[config.mk]
export PLATFORM = asap7
export DESIGN_NAME = lcd_digit_reader
export DESIGN_NICKNAME = d
export VERILOG_FILES = /design/src/rtl/lcd_digit_reader.sv
export SDC_FILE = /design/constraint.sdc
export NUM_CORES = 1
export LEC_CHECK = 0
export ABC_AREA = 1
export BUFFER_PORTS_ARGS = -buffer_cell BUFx2_ASAP7_75t_R
export CORE_MARGIN = 1
export CORE_UTILIZATION = 30
export CORNER = BC
export DETAILED_ROUTE_END_ITERATION = 10
export REMOVE_ABC_BUFFERS = 1
export SLEW_MARGIN = 20
export SYNTH_ARGS = -nofsm -noshare
export SYNTH_HDL_FRONTEND = slang
export SYNTH_SLANG_ARGS = --single-unit
[constraint.sdc]
# times in ps, capacitances in fF
create_clock -name clk -period 170 [get_ports clk]
set_input_delay 25.5 -clock clk [delete_from_list [all_inputs] [get_ports clk]]
set_output_delay 25.5 -clock clk [all_outputs]
set_load 1 [all_outputs]
[src/rtl/lcd_digit_reader.sv]
// HD44780 single-character DDRAM reader: one timed read cycle, ASCII digit decode, ready/valid result.
// Optional busy-flag polling before the data read is enabled by defining LCD_READER_BUSY_POLL_EN.
module lcd_digit_reader #(
  parameter int SETUP_CYCLES  = 2,
  parameter int E_HIGH_CYCLES = 12,
  parameter int HOLD_CYCLES   = 2
) (
  input  logic       clk,
  input  logic       reset,
  input  logic       start,
  output logic       busy,
  input  logic [7:0] lcdDataIn,
  output logic       lcdRs,
  output logic       lcdRw,
  output logic       lcdE,
  output logic [3:0] bcdOut,
  output logic       digitError,
  output logic       outValid,
  input  logic       outReady
);

  localparam int MAX_SH  = (SETUP_CYCLES > HOLD_CYCLES) ? SETUP_CYCLES : HOLD_CYCLES;
  localparam int MAX_CYC = (MAX_SH > E_HIGH_CYCLES) ? MAX_SH : E_HIGH_CYCLES;
  localparam int CNT_W   = (MAX_CYC > 1) ? $clog2(MAX_CYC) : 1;

  localparam logic [CNT_W-1:0] L_SETUP = CNT_W'(SETUP_CYCLES - 1);
  localparam logic [CNT_W-1:0] L_EHIGH = CNT_W'(E_HIGH_CYCLES - 1);
  localparam logic [CNT_W-1:0] L_HOLD  = CNT_W'(HOLD_CYCLES - 1);
  localparam logic [CNT_W-1:0] L_ONE   = CNT_W'(1);
  localparam logic [CNT_W-1:0] L_ZERO  = CNT_W'(0);

`ifdef LCD_READER_BUSY_POLL_EN
  typedef enum logic [2:0] {
    S_IDLE   = 3'd0,
    S_SETUP  = 3'd1,
    S_EHIGH  = 3'd2,
    S_HOLD   = 3'd3,
    S_OUT    = 3'd4,
    S_BSETUP = 3'd5,
    S_BEHIGH = 3'd6,
    S_BHOLD  = 3'd7
  } state_t;
`else
  typedef enum logic [2:0] {
    S_IDLE  = 3'd0,
    S_SETUP = 3'd1,
    S_EHIGH = 3'd2,
    S_HOLD  = 3'd3,
    S_OUT   = 3'd4
  } state_t;
`endif

  state_t           r_state;
  logic [CNT_W-1:0] r_cnt;
  logic [7:0]       r_data;
  logic             r_busy;
  logic             r_rs;
  logic             r_rw;
  logic             r_e;
  logic [3:0]       r_bcd;
  logic             r_err;
  logic             r_valid;
  logic [4:0]       w_decoded;

  // Returns {error, bcd}: ASCII '0'..'9' map to their low nibble, anything else to error/F.
  function automatic logic [4:0] decode_digit(input logic [7:0] ch);
    logic [4:0] res;
    if ((ch >= 8'h30) && (ch <= 8'h39)) begin
      res = {1'b0, ch[3:0]};
    end else begin
      res = {1'b1, 4'hF};
    end
    return res;
  endfunction

  assign w_decoded = decode_digit(r_data);

  // Read-cycle sequencer; outputs are registered alongside the state they belong to.
  always_ff @(posedge clk or posedge reset) begin
    if (reset) begin
      r_state <= S_IDLE;
      r_cnt   <= L_ZERO;
      r_data  <= 8'h00;
      r_busy  <= 1'b0;
      r_rs    <= 1'b0;
      r_rw    <= 1'b0;
      r_e     <= 1'b0;
      r_bcd   <= 4'h0;
      r_err   <= 1'b0;
      r_valid <= 1'b0;
    end else begin
      case (r_state)
        S_IDLE: begin
          if (start) begin
            r_busy <= 1'b1;
            r_rw   <= 1'b1;
            r_cnt  <= L_SETUP;
`ifdef LCD_READER_BUSY_POLL_EN
            r_state <= S_BSETUP;
            r_rs    <= 1'b0;
`else
            r_state <= S_SETUP;
            r_rs    <= 1'b1;
`endif
          end
        end
`ifdef LCD_READER_BUSY_POLL_EN
        S_BSETUP: begin
          if (r_cnt == L_ZERO) begin
            r_state <= S_BEHIGH;
            r_e     <= 1'b1;
            r_cnt   <= L_EHIGH;
          end else begin
            r_cnt <= r_cnt - L_ONE;
          end
        end
        S_BEHIGH: begin
          if (r_cnt == L_ZERO) begin
            r_state <= S_BHOLD;
            r_e     <= 1'b0;
            r_data  <= lcdDataIn;
            r_cnt   <= L_HOLD;
          end else begin
            r_cnt <= r_cnt - L_ONE;
          end
        end
        S_BHOLD: begin
          // Bit 7 of the status byte is the controller's busy flag; keep polling while set.
          if (r_cnt == L_ZERO) begin
            r_cnt <= L_SETUP;
            if (r_data[7]) begin
              r_state <= S_BSETUP;
            end else begin
              r_state <= S_SETUP;
              r_rs    <= 1'b1;
            end
          end else begin
            r_cnt <= r_cnt - L_ONE;
          end
        end
`endif
        S_SETUP: begin
          if (r_cnt == L_ZERO) begin
            r_state <= S_EHIGH;
            r_e     <= 1'b1;
            r_cnt   <= L_EHIGH;
          end else begin
            r_cnt <= r_cnt - L_ONE;
          end
        end
        S_EHIGH: begin
          if (r_cnt == L_ZERO) begin
            r_state <= S_HOLD;
            r_e     <= 1'b0;
            r_data  <= lcdDataIn;
            r_cnt   <= L_HOLD;
          end else begin
            r_cnt <= r_cnt - L_ONE;
          end
        end
        S_HOLD: begin
          if (r_cnt == L_ZERO) begin
            r_state <= S_OUT;
            r_rs    <= 1'b0;
            r_rw    <= 1'b0;
            r_valid <= 1'b1;
            r_bcd   <= w_decoded[3:0];
            r_err   <= w_decoded[4];
          end else begin
            r_cnt <= r_cnt - L_ONE;
          end
        end
        S_OUT: begin
          if (outReady) begin
            r_state <= S_IDLE;
            r_valid <= 1'b0;
            r_busy  <= 1'b0;
          end
        end
        default: begin
          r_state <= S_IDLE;
          r_cnt   <= L_ZERO;
          r_busy  <= 1'b0;
          r_rs    <= 1'b0;
          r_rw    <= 1'b0;
          r_e     <= 1'b0;
          r_valid <= 1'b0;
        end
      endcase
    end
  end

  assign busy       = r_busy;
  assign lcdRs      = r_rs;
  assign lcdRw      = r_rw;
  assign lcdE       = r_e;
  assign bcdOut     = r_bcd;
  assign digitError = r_err;
  assign outValid   = r_valid;

endmodule

# [Yosys cells after proc, flatten, opt, wreduce, memory -nomap -nowiden]
# Index checks and enable logic that the tools add are counted.
[classes] n_eq_ne=10 order_cmp=2 n_addsub=1 bitwise_logic=5 mux=20 n_reduce_logical=15
[op_table] operator="$pmux W4 S5" n=1
[op_table] operator="$mux W4" n=4
[op_table] operator="$mux W3" n=5
[op_table] operator="$pmux W3 S5" n=1
[op_table] operator="$reduce_and A3 Y1" n=5
[op_table] operator="$ne A2 B2 Y1 const B" n=6
[op_table] operator="$pmux W1 S3" n=4
[op_table] operator="$reduce_or A3 Y1" n=4
[op_table] operator="$ge A8 B6 Y1 const B" n=1
[op_table] operator="$le A8 B6 Y1 const B" n=1
[op_table] operator="$eq A3 B2 Y1 const B" n=2
[op_table] operator="$mux W5" n=1
[op_table] operator="$not A1 Y1" n=5
[op_table] operator="$reduce_and A5 Y1" n=1
[op_table] operator="$logic_not A4 Y1" n=1
[op_table] operator="$mux W1" n=4
[op_table] operator="$reduce_and A2 Y1" n=2
[op_table] operator="$sub A4 B1 Y4 const B" n=1
[op_table] operator="$eq A3 B1 Y1 const B" n=1
[op_table] operator="$eq A3 B3 Y1 const B" n=1
[op_table] operator="$logic_not A3 Y1" n=1
[op_table] operator="$logic_and A1 B1 Y1" n=1
[totals] word_cells=62 out_inout_bits=10 reg_bits=24 inputBits=12

# [Logic depth before layout (Yosys ltp)]
# Gate-level depths: netlist (run 1).
[logic_depth] ltp_word=4 ltp_mapped=8

# [Least setup slack after synthesis (run 1)]
# OpenSTA, ideal clock, no wires.
[synth_path] path_type="register -> register" start="register r_cnt[0]" end="register r_cnt[0]" path_stages_with_launch=7 setup_time_ps=14.7 t_arrival_ps=153.9 setup_slack_ps=1.4 period_less_slack_ps=168.6 required_ps=155.3 cell_sequence="DFFASRHQNx1 NAND2x1 NOR2x2 NAND2x2 NAND2x1 NAND2x1 OA21x2"
[synth_between] elab_chain_cells=3 elab_cells_between_ends=8 cone_classes="add/sub (1); eq/ne (1); mux (4); reduce/logical (2)"
[synth_lines] item="start, declared" line="54" source="logic [CNT_W-1:0] r_cnt;"
[synth_lines] item="start signal, assigned" line="148" source="r_cnt <= r_cnt - L_ONE;"
[synth_lines] item="start signal, assigned" line="158" source="r_cnt <= r_cnt - L_ONE;"
[synth_lines] item="start signal, assigned" line="170" source="r_cnt <= r_cnt - L_ONE;"
[synth_lines] item="$sub A4 B1 Y4 / $logic_not A4 Y1 (equally long branches)"
[synth_lines] item="$mux W4 (tied with other cells)" line="162" source="if (r_cnt == L_ZERO) begin"
[synth_lines] item="$pmux W4 S5 / $reduce_and A3 Y1 (equally long branches)"
# Parallel ways exist; a longest one is shown, timed or not. The select of a mux whose other input is x is not followed.
# A chain may end at the register's enable or synchronous reset.

# [Worst setup path after layout (run 1)]
[layout_path] start="register r_state[2]" end="register r_cnt[1]"
[layout_between] elab_chain_cells=3 elab_cells_between_ends=10 cone_classes="eq/ne (6); mux (1); bitwise (1); reduce/logical (2)"
[layout_lines] item="start, declared" line="53" source="state_t r_state;"
[layout_lines] item="start signal, assigned" line="81" source="r_state <= S_IDLE;"
[layout_lines] item="start signal, assigned" line="102" source="r_state <= S_SETUP;"
[layout_lines] item="start signal, assigned" line="144" source="r_state <= S_EHIGH;"
[layout_lines] item="$eq A3 B2 Y1 (tied with other cells)" line="92" source="case (r_state)"
[layout_lines] item="$ne A2 B2 Y1 (no source line) / $not A1 Y1 (equally long branches)"
[layout_lines] item="$reduce_and A3 Y1 (no source line)"
# Parallel ways exist; a longest one is shown, timed or not.

==> flow_summary.ini, run 1 <==
[drt]
wl_m4_um = 13
wl_um = 336
drt-pass1-iter-count = 2
ant_nets = 0
wire_per_inst_um = 1.19
m2_length_um = 138
wl_m3_um = 164
first_iter_violations = 23
viasPerCell = 5.10
vias = 1439
drc_errors = 0

[setup_path]
cp_max_fo = 9
start_kind = register
worstPathCellList = BUFx6f -> NAND2x2 -> NOR2x2 -> NAND2x2 -> NAND2x1 -> BUFx3 -> OAI21x1
crit_path_frequent_cell = NAND2x2
rr_worst_depth = 7
crit_slowest_cell = DFFASRHQNx1
worst_r2r_endpoint = r_cnt[1]
cp.arrival_ps = 191
critPathLaunch = r_state[2]
endpoint = r_cnt[1]
reg2reg_slack_ps = 3
critPathKind = register to register
r2r-start = r_state[2]
required_ps = 195
cpPeakStageDelay_ps = 47
end_kind = register

[yosys]
synth_seq_cells = 24
syn_inst = 153
post_synth.cell_area_avg_um2 = 0.140
synth_area_um2 = 21.3
ys_types = 22
synth_seq_area_share_pct = 42.6
synth_warnings = 1

[floorplanning]
initial_utilization_pct = 31.5
die_area_um2 = 109
die_h_um = 10.4
core_area_um2 = 67.8
num_rows = 30
die_x_um = 10.4
io_pins = 22

[cells_and_area]
drive_gt1_share_pct = 35.6
instances_no_fill = 282
final_util_pct = 40.8
diodes = 0
area_delta_synth_final_pct = 29.4
layout.nets = 235

[global_route]
grt.total_usage_pct = 4.18
first_global_vias = 1369
grt_max_degree = 25
overflow = 0
grt_pass1_wl_um = 590

[place]
dp.final_hpwl_um = 269
io_buffers = 21
placed_cells = 265
gp_congestion = 0.527

[pwr]
power.switching_mw = 0.635
pwr-share-clk_pct = 6.7
power_density_mw_per_mm2 = 52000
p_leak_nw = 14.2
swShare_pct = 44.2
power_frac_comb_pct = 63.7
ir_worst_vdd_uv = 7240
seqPwrFrac_pct = 29.6
intPower_mw = 0.802

[sta]
worst_pin_slew_ps = 56.5
rsz0062_at_grt = yes
finalCriticalPeriod_ps = 167
finClkSkew_ps = 3.69
slew_headroom_pct = 82.3
finalCritPeriodShare_pct = 98.0
slew_viol_final = 0
max_freq_ghz = 6.00
final_hold_viol_count = 0
report.final.setup_viol = 0

[clock_network]
cts.reportedPaths.clkPinSlew_ps = 32
cts_root_buffer = BUFx2
numCtsBuffers = 3
cts_tree = built
clock-sinks = 24
clock_latency_ps = 37
htreeDepth = 1
cts_max_path_buffers = 2

[status]
status = complete, no violations

[run]
maxCapViolations = 0

[min_path]
worstHoldPathType = input pin to asynchronous set/reset pin
-- through the flow --
step | setup TNS, ps | cell area (µm²) | power, mW | hold slack, ps | worst slack, ps
finish | 0 | 27.6 | 1.44 | 3.58 | 3.43
global route | -22.4 | 27.6 | 1.50 | 3.33 | -3.47
CTS | 0 | 27.3 | 1.42 | 3.73 | 0.151
detailed placement | 0 | 26.3 | 1.31 | 38.5 | 2.54
global placement | 0 | 26.3 | 1.31 | 38.0 | 3.72
floorplan | -197 | 21.6 | 1.12 | 30.4 | -30.4
-- synthesized netlist by cell type --
| cell | n | area, µm² |
|---|---|---|
| BUFx2 | 1 | 0.0729 |
| INVx5 | 1 | 0.102 |
| DFFASRHQNx1 | 24 | 9.10 |
| AO21x1 | 9 | 0.787 |
| BUFx6f | 4 | 0.583 |
| NOR2x1 | 8 | 0.700 |
| AOI21x1 | 6 | 0.700 |
| TIEHIx1 | 1 | 0.0437 |
| XOR2x2 | 1 | 0.160 |
| INVx1 | 19 | 0.831 |
| NAND3x1 | 3 | 0.481 |
| OAI21x1 | 14 | 1.63 |
| NOR3x1 | 2 | 0.321 |
| BUFx4f | 1 | 0.117 |
| NAND2x1 | 29 | 2.54 |
| AND2x2 | 5 | 0.437 |
| NAND2x2 | 5 | 0.729 |
| AND3x1 | 5 | 0.437 |
| AO21x2 | 1 | 0.102 |
| OA21x2 | 9 | 0.919 |
| INVx2 | 2 | 0.117 |
| NOR2x2 | 3 | 0.437 |
-- sequential cells by signal, summed over array words and instances (netlist names) --
signal,count
busy,1
r_cnt,4
lcdRw,1
r_state,3
outValid,1
bcdOut,4
r_data,8
digitError,1
lcdE,1
-- worst min path at each step --
stage | endpoint | slack (ps) | depth (start not counted)
4_1_cts | bcdOut[3] | 4 | 3
5_1_grt | bcdOut[0] | 3 | 3
3_3_place_gp | busy | 38 | 1
6_report | bcdOut[1] | 4 | 3
3_5_place_dp | busy | 39 | 1
2_1_floorplan | r_data[0] | 30 | 1
-- routing by layer --
metal  GRT usage (%)  part of all wire, %
M4             0.813                  3.9
M2              9.31                   41
M5              2.31                  6.0
M6                 0                    0
M7                 0                    0
M3              8.04                   49
-- cells in the final DEF (no fill, tap or decap), types with 2 or more instances in the layout --
cell         netlist  final
INVx1             19     19
TIEHIx1            1     24
INVx2              2      2
NOR3x1             2      2
BUFx2              1     32
AND2x2             5      4
NOR2x1             8      8
NAND2x2            5      5
DFFASRHQNx1       24     24
AOI21x1            6      6
NOR2x2             3      3
OA21x2             9      9
AO21x1             9      9
NAND3x1            3      3
NAND2x1           29     29
BUFx6f             4      3
BUFx3              0     16
OAI21x1           14     14
AND3x1             5      5
-- power by group through the flow --
stage	combinational (mW)	sequential, mW	clock, mW
2_1_floorplan	0.653	0.463	0
3_3_place_gp	0.874	0.435	0
3_5_place_dp	0.875	0.435	0
4_1_cts	0.895	0.426	0.0997
5_1_grt	0.963	0.433	0.105
6_report	0.916	0.425	0.0962
-- cell families (layout without fill, tap and decap cells) --
kind of cell	Yosys count	count (layout)	synth area share [%]
XOR/XNOR	1	1	0.751
flip-flops	24	24	42.6
AO/OA/AOI/OAI	39	39	19.4
AND/OR/NAND/NOR	60	60	28.5
other	1	24	0.205
buffers and inverters	28	74	8.54
-- cell type report --
| type | instances | area, µm² |
|---|---|---|
| fillers | 362 | 40.2 |
| multi-input cells | 100 | 10.4 |
| flip-flops and latches | 24 | 9.10 |
| repair buffers | 48 | 3.95 |
| well taps | 60 | 1.75 |
| inverters | 22 | 1.05 |
| tie cells | 24 | 1.05 |
| clock buffers | 3 | 0.219 |
| clock inverters | 1 | 0.0729 |
-- timing repair --
action	in CTS	in global routing
hold buffers	8	0
resized for setup	0	1
endpoints found under the hold margin	8	0
setup buffers	2	3
pin swaps	1	8
setup endpoints to repair	7	20
-- worst max-delay path: cells and delay by family (launching register included) --
family / cells / cell delay (ps)
AND/OR/NAND/NOR: 4 / 55
buffers and inverters: 2 / 39
flip-flops: 1 / 47
AO/OA/AOI/OAI: 1 / 10
No activity file was read; power rests on OpenSTA's default activity.
==> run 2, diff against run 1 <==
--- a/config.mk
+++ b/config.mk
@@ -7,10 +7,13 @@
 export LEC_CHECK = 0
 export ABC_AREA = 1
 export BUFFER_PORTS_ARGS = -buffer_cell BUFx2_ASAP7_75t_R
+export CELL_PAD_IN_SITES_DETAIL_PLACEMENT = 1
+export CELL_PAD_IN_SITES_GLOBAL_PLACEMENT = 1
 export CORE_MARGIN = 1
 export CORE_UTILIZATION = 30
 export CORNER = BC
 export DETAILED_ROUTE_END_ITERATION = 10
+export PLACE_DENSITY_LB_ADDON = 0.1
 export REMOVE_ABC_BUFFERS = 1
 export SLEW_MARGIN = 20
 export SYNTH_ARGS = -nofsm -noshare
==> run 2 against run 1 <==
Compared with the run above: setup slack lost 1.7 ps; clock skew grew 0.13 ps; critical path depth grew 2; register-to-register slack lost 2 ps.
==> flow_summary.ini, run 2 (synthesized netlist as in run 1, its figures left out) <==
[run]
maxCapViolations = 0

[clock_network]
htreeDepth = 1
numCtsBuffers = 3
clock-sinks = 24
cts_max_path_buffers = 2
cts.reportedPaths.clkPinSlew_ps = 31
cts_root_buffer = BUFx2
clock_latency_ps = 37
cts_tree = built

[sta]
slew_headroom_pct = 82.0
post-route-worst-setup-slack_ps = 1.75
finalCriticalPeriod_ps = 168
max_freq_ghz = 5.94
worst_pin_slew_ps = 57.6
rsz0062_at_grt = yes
finClkSkew_ps = 3.83
slew_viol_final = 0
report.final.setup_viol = 0
finalCritPeriodShare_pct = 99.0
final_hold_viol_count = 0
holdWs_ps = 5.77

[setup_path]
critPathKind = register to register
cp_max_fo = 5
crit_slowest_cell = DFFASRHQNx1
required_ps = 196
path_depth = 9
critPathTopFamily = simple AND/OR/NAND/NOR gates
rr_worst_depth = 9
worstPathCellList = BUFx6f -> INVx5 -> NAND2x2 -> NOR2x2 -> BUFx3 -> NAND2x1 -> NAND2x1 -> NOR2x1 -> AOI21x1
cp.arrival_ps = 194
worst-path-buf-inv = 3
crit_path_frequent_cell = NAND2x1
cpPeakStageDelay_ps = 47
start_kind = register
end_kind = register

[drt]
drc_errors = 0
vias = 1464
first_iter_violations = 19
ant_nets = 0
wl_um = 419
wire_per_inst_um = 1.45
viasPerCell = 5.07
drt-pass1-iter-count = 3

[place]
gp_congestion = 0.524
dp_slack_ps = -1.12
dp.final_hpwl_um = 338
io_buffers = 21
placed_cells = 267

[floorplanning]
die_x_um = 10.4
die_h_um = 10.4
die_area_um2 = 109
initial_utilization_pct = 31.5
core_area_um2 = 67.8
io_pins = 22
num_rows = 30

[cells_and_area]
final_util_pct = 42.0
top_register = r_data
diodes = 0
drive_gt1_share_pct = 38.4
layout_commonest_cell = BUFx2
instances_no_fill = 289
largest_reg_flops = 8
area_delta_synth_final_pct = 33.3
layout_common_cells = BUFx2, NAND2x1, DFFASRHQNx1, TIEHIx1, BUFx3
layout.nets = 242

[pwr]
power_density_mw_per_mm2 = 52900
fin_total_pwr_mw = 1.51
p_leak_nw = 15.1
ir_worst_vdd_uv = 9880

[global_route]
first_global_vias = 1542
grt_pass1_wl_um = 711
grt_max_degree = 25
overflow = 0
grt.total_usage_pct = 5.05

[min_path]
worstHoldPathType = input pin to asynchronous set/reset pin

[status]
status = complete, no violations
[run 2: power by group]
part / leakage (nW) / total (mW) / switching, mW / internal (mW)
logic: 12.0 / 0.963 / 0.515 / 0.448
registers: 2.83 / 0.426 / 0.0729 / 0.353
clock network: 0.283 / 0.117 / 0.0665 / 0.0507
total: 15.1 / 1.51 / 0.654 / 0.851
[run 2: cell type report]
| class | instances | area, µm² |
|---|---|---|
| timing repair buffer | 55 | 4.62 |
| inverter | 22 | 1.05 |
| sequential | 24 | 9.10 |
| fill | 454 | 39.3 |
| tap | 60 | 1.75 |
| clock buffer | 4 | 0.394 |
| multi-input combinational | 100 | 10.5 |
| tie | 24 | 1.05 |
[run 2: final timing paths]
check	startpoint	end	slack, ps
min in group clk	lcdDataIn[0]	r_data[0]	11
max reg2reg	r_state[0]	r_state[1]	2
max in group asynchronous	reset	outValid	149
max	r_state[0]	r_state[1]	2
min reg2reg	lcdRw	lcdRw	39
min	reset	r_data[5]	6
[run 2: per-stage QoR]
stage,area (µm²),setup TNS (ps)
after floorplan,21.6,-197
after CTS,27.6,-1.55
after global placement,26.4,0
after detailed placement,26.4,-2.53
after global routing,28.5,-43.7
final,28.5,0
[run 2: worst reg2reg max path: stages (launching register included)]
cell	delay (ps)
DFFASRHQNx1	47
BUFx6f	19
INVx5	8
NAND2x2	9
NOR2x2	11
BUFx3	17
NAND2x1	9
NAND2x1	17
NOR2x1	11
AOI21x1	10
[run 2: metal layers]
metal  global-route usage [%]  share of wire [%]  routed length [µm]
M2                       10.5                 39                 163
M3                       11.1                 54                 226
M4                       1.55                4.8                  20
M5                       1.27                1.9                   8
M6                          0                  0                   0
M7                          0                  0                   0
[run 2: repair_timing]
| action | 4_1_cts | 5_1_grt |
|---|---|---|
| pin swaps | 2 | 9 |
| setup buffers | 3 | 7 |
| hold buffers | 7 | 1 |
| resized for setup | 0 | 4 |
| setup endpoints to repair | 5 | 20 |
| endpoints found under the hold margin | 7 | 1 |
| cloned | 0 | 0 |
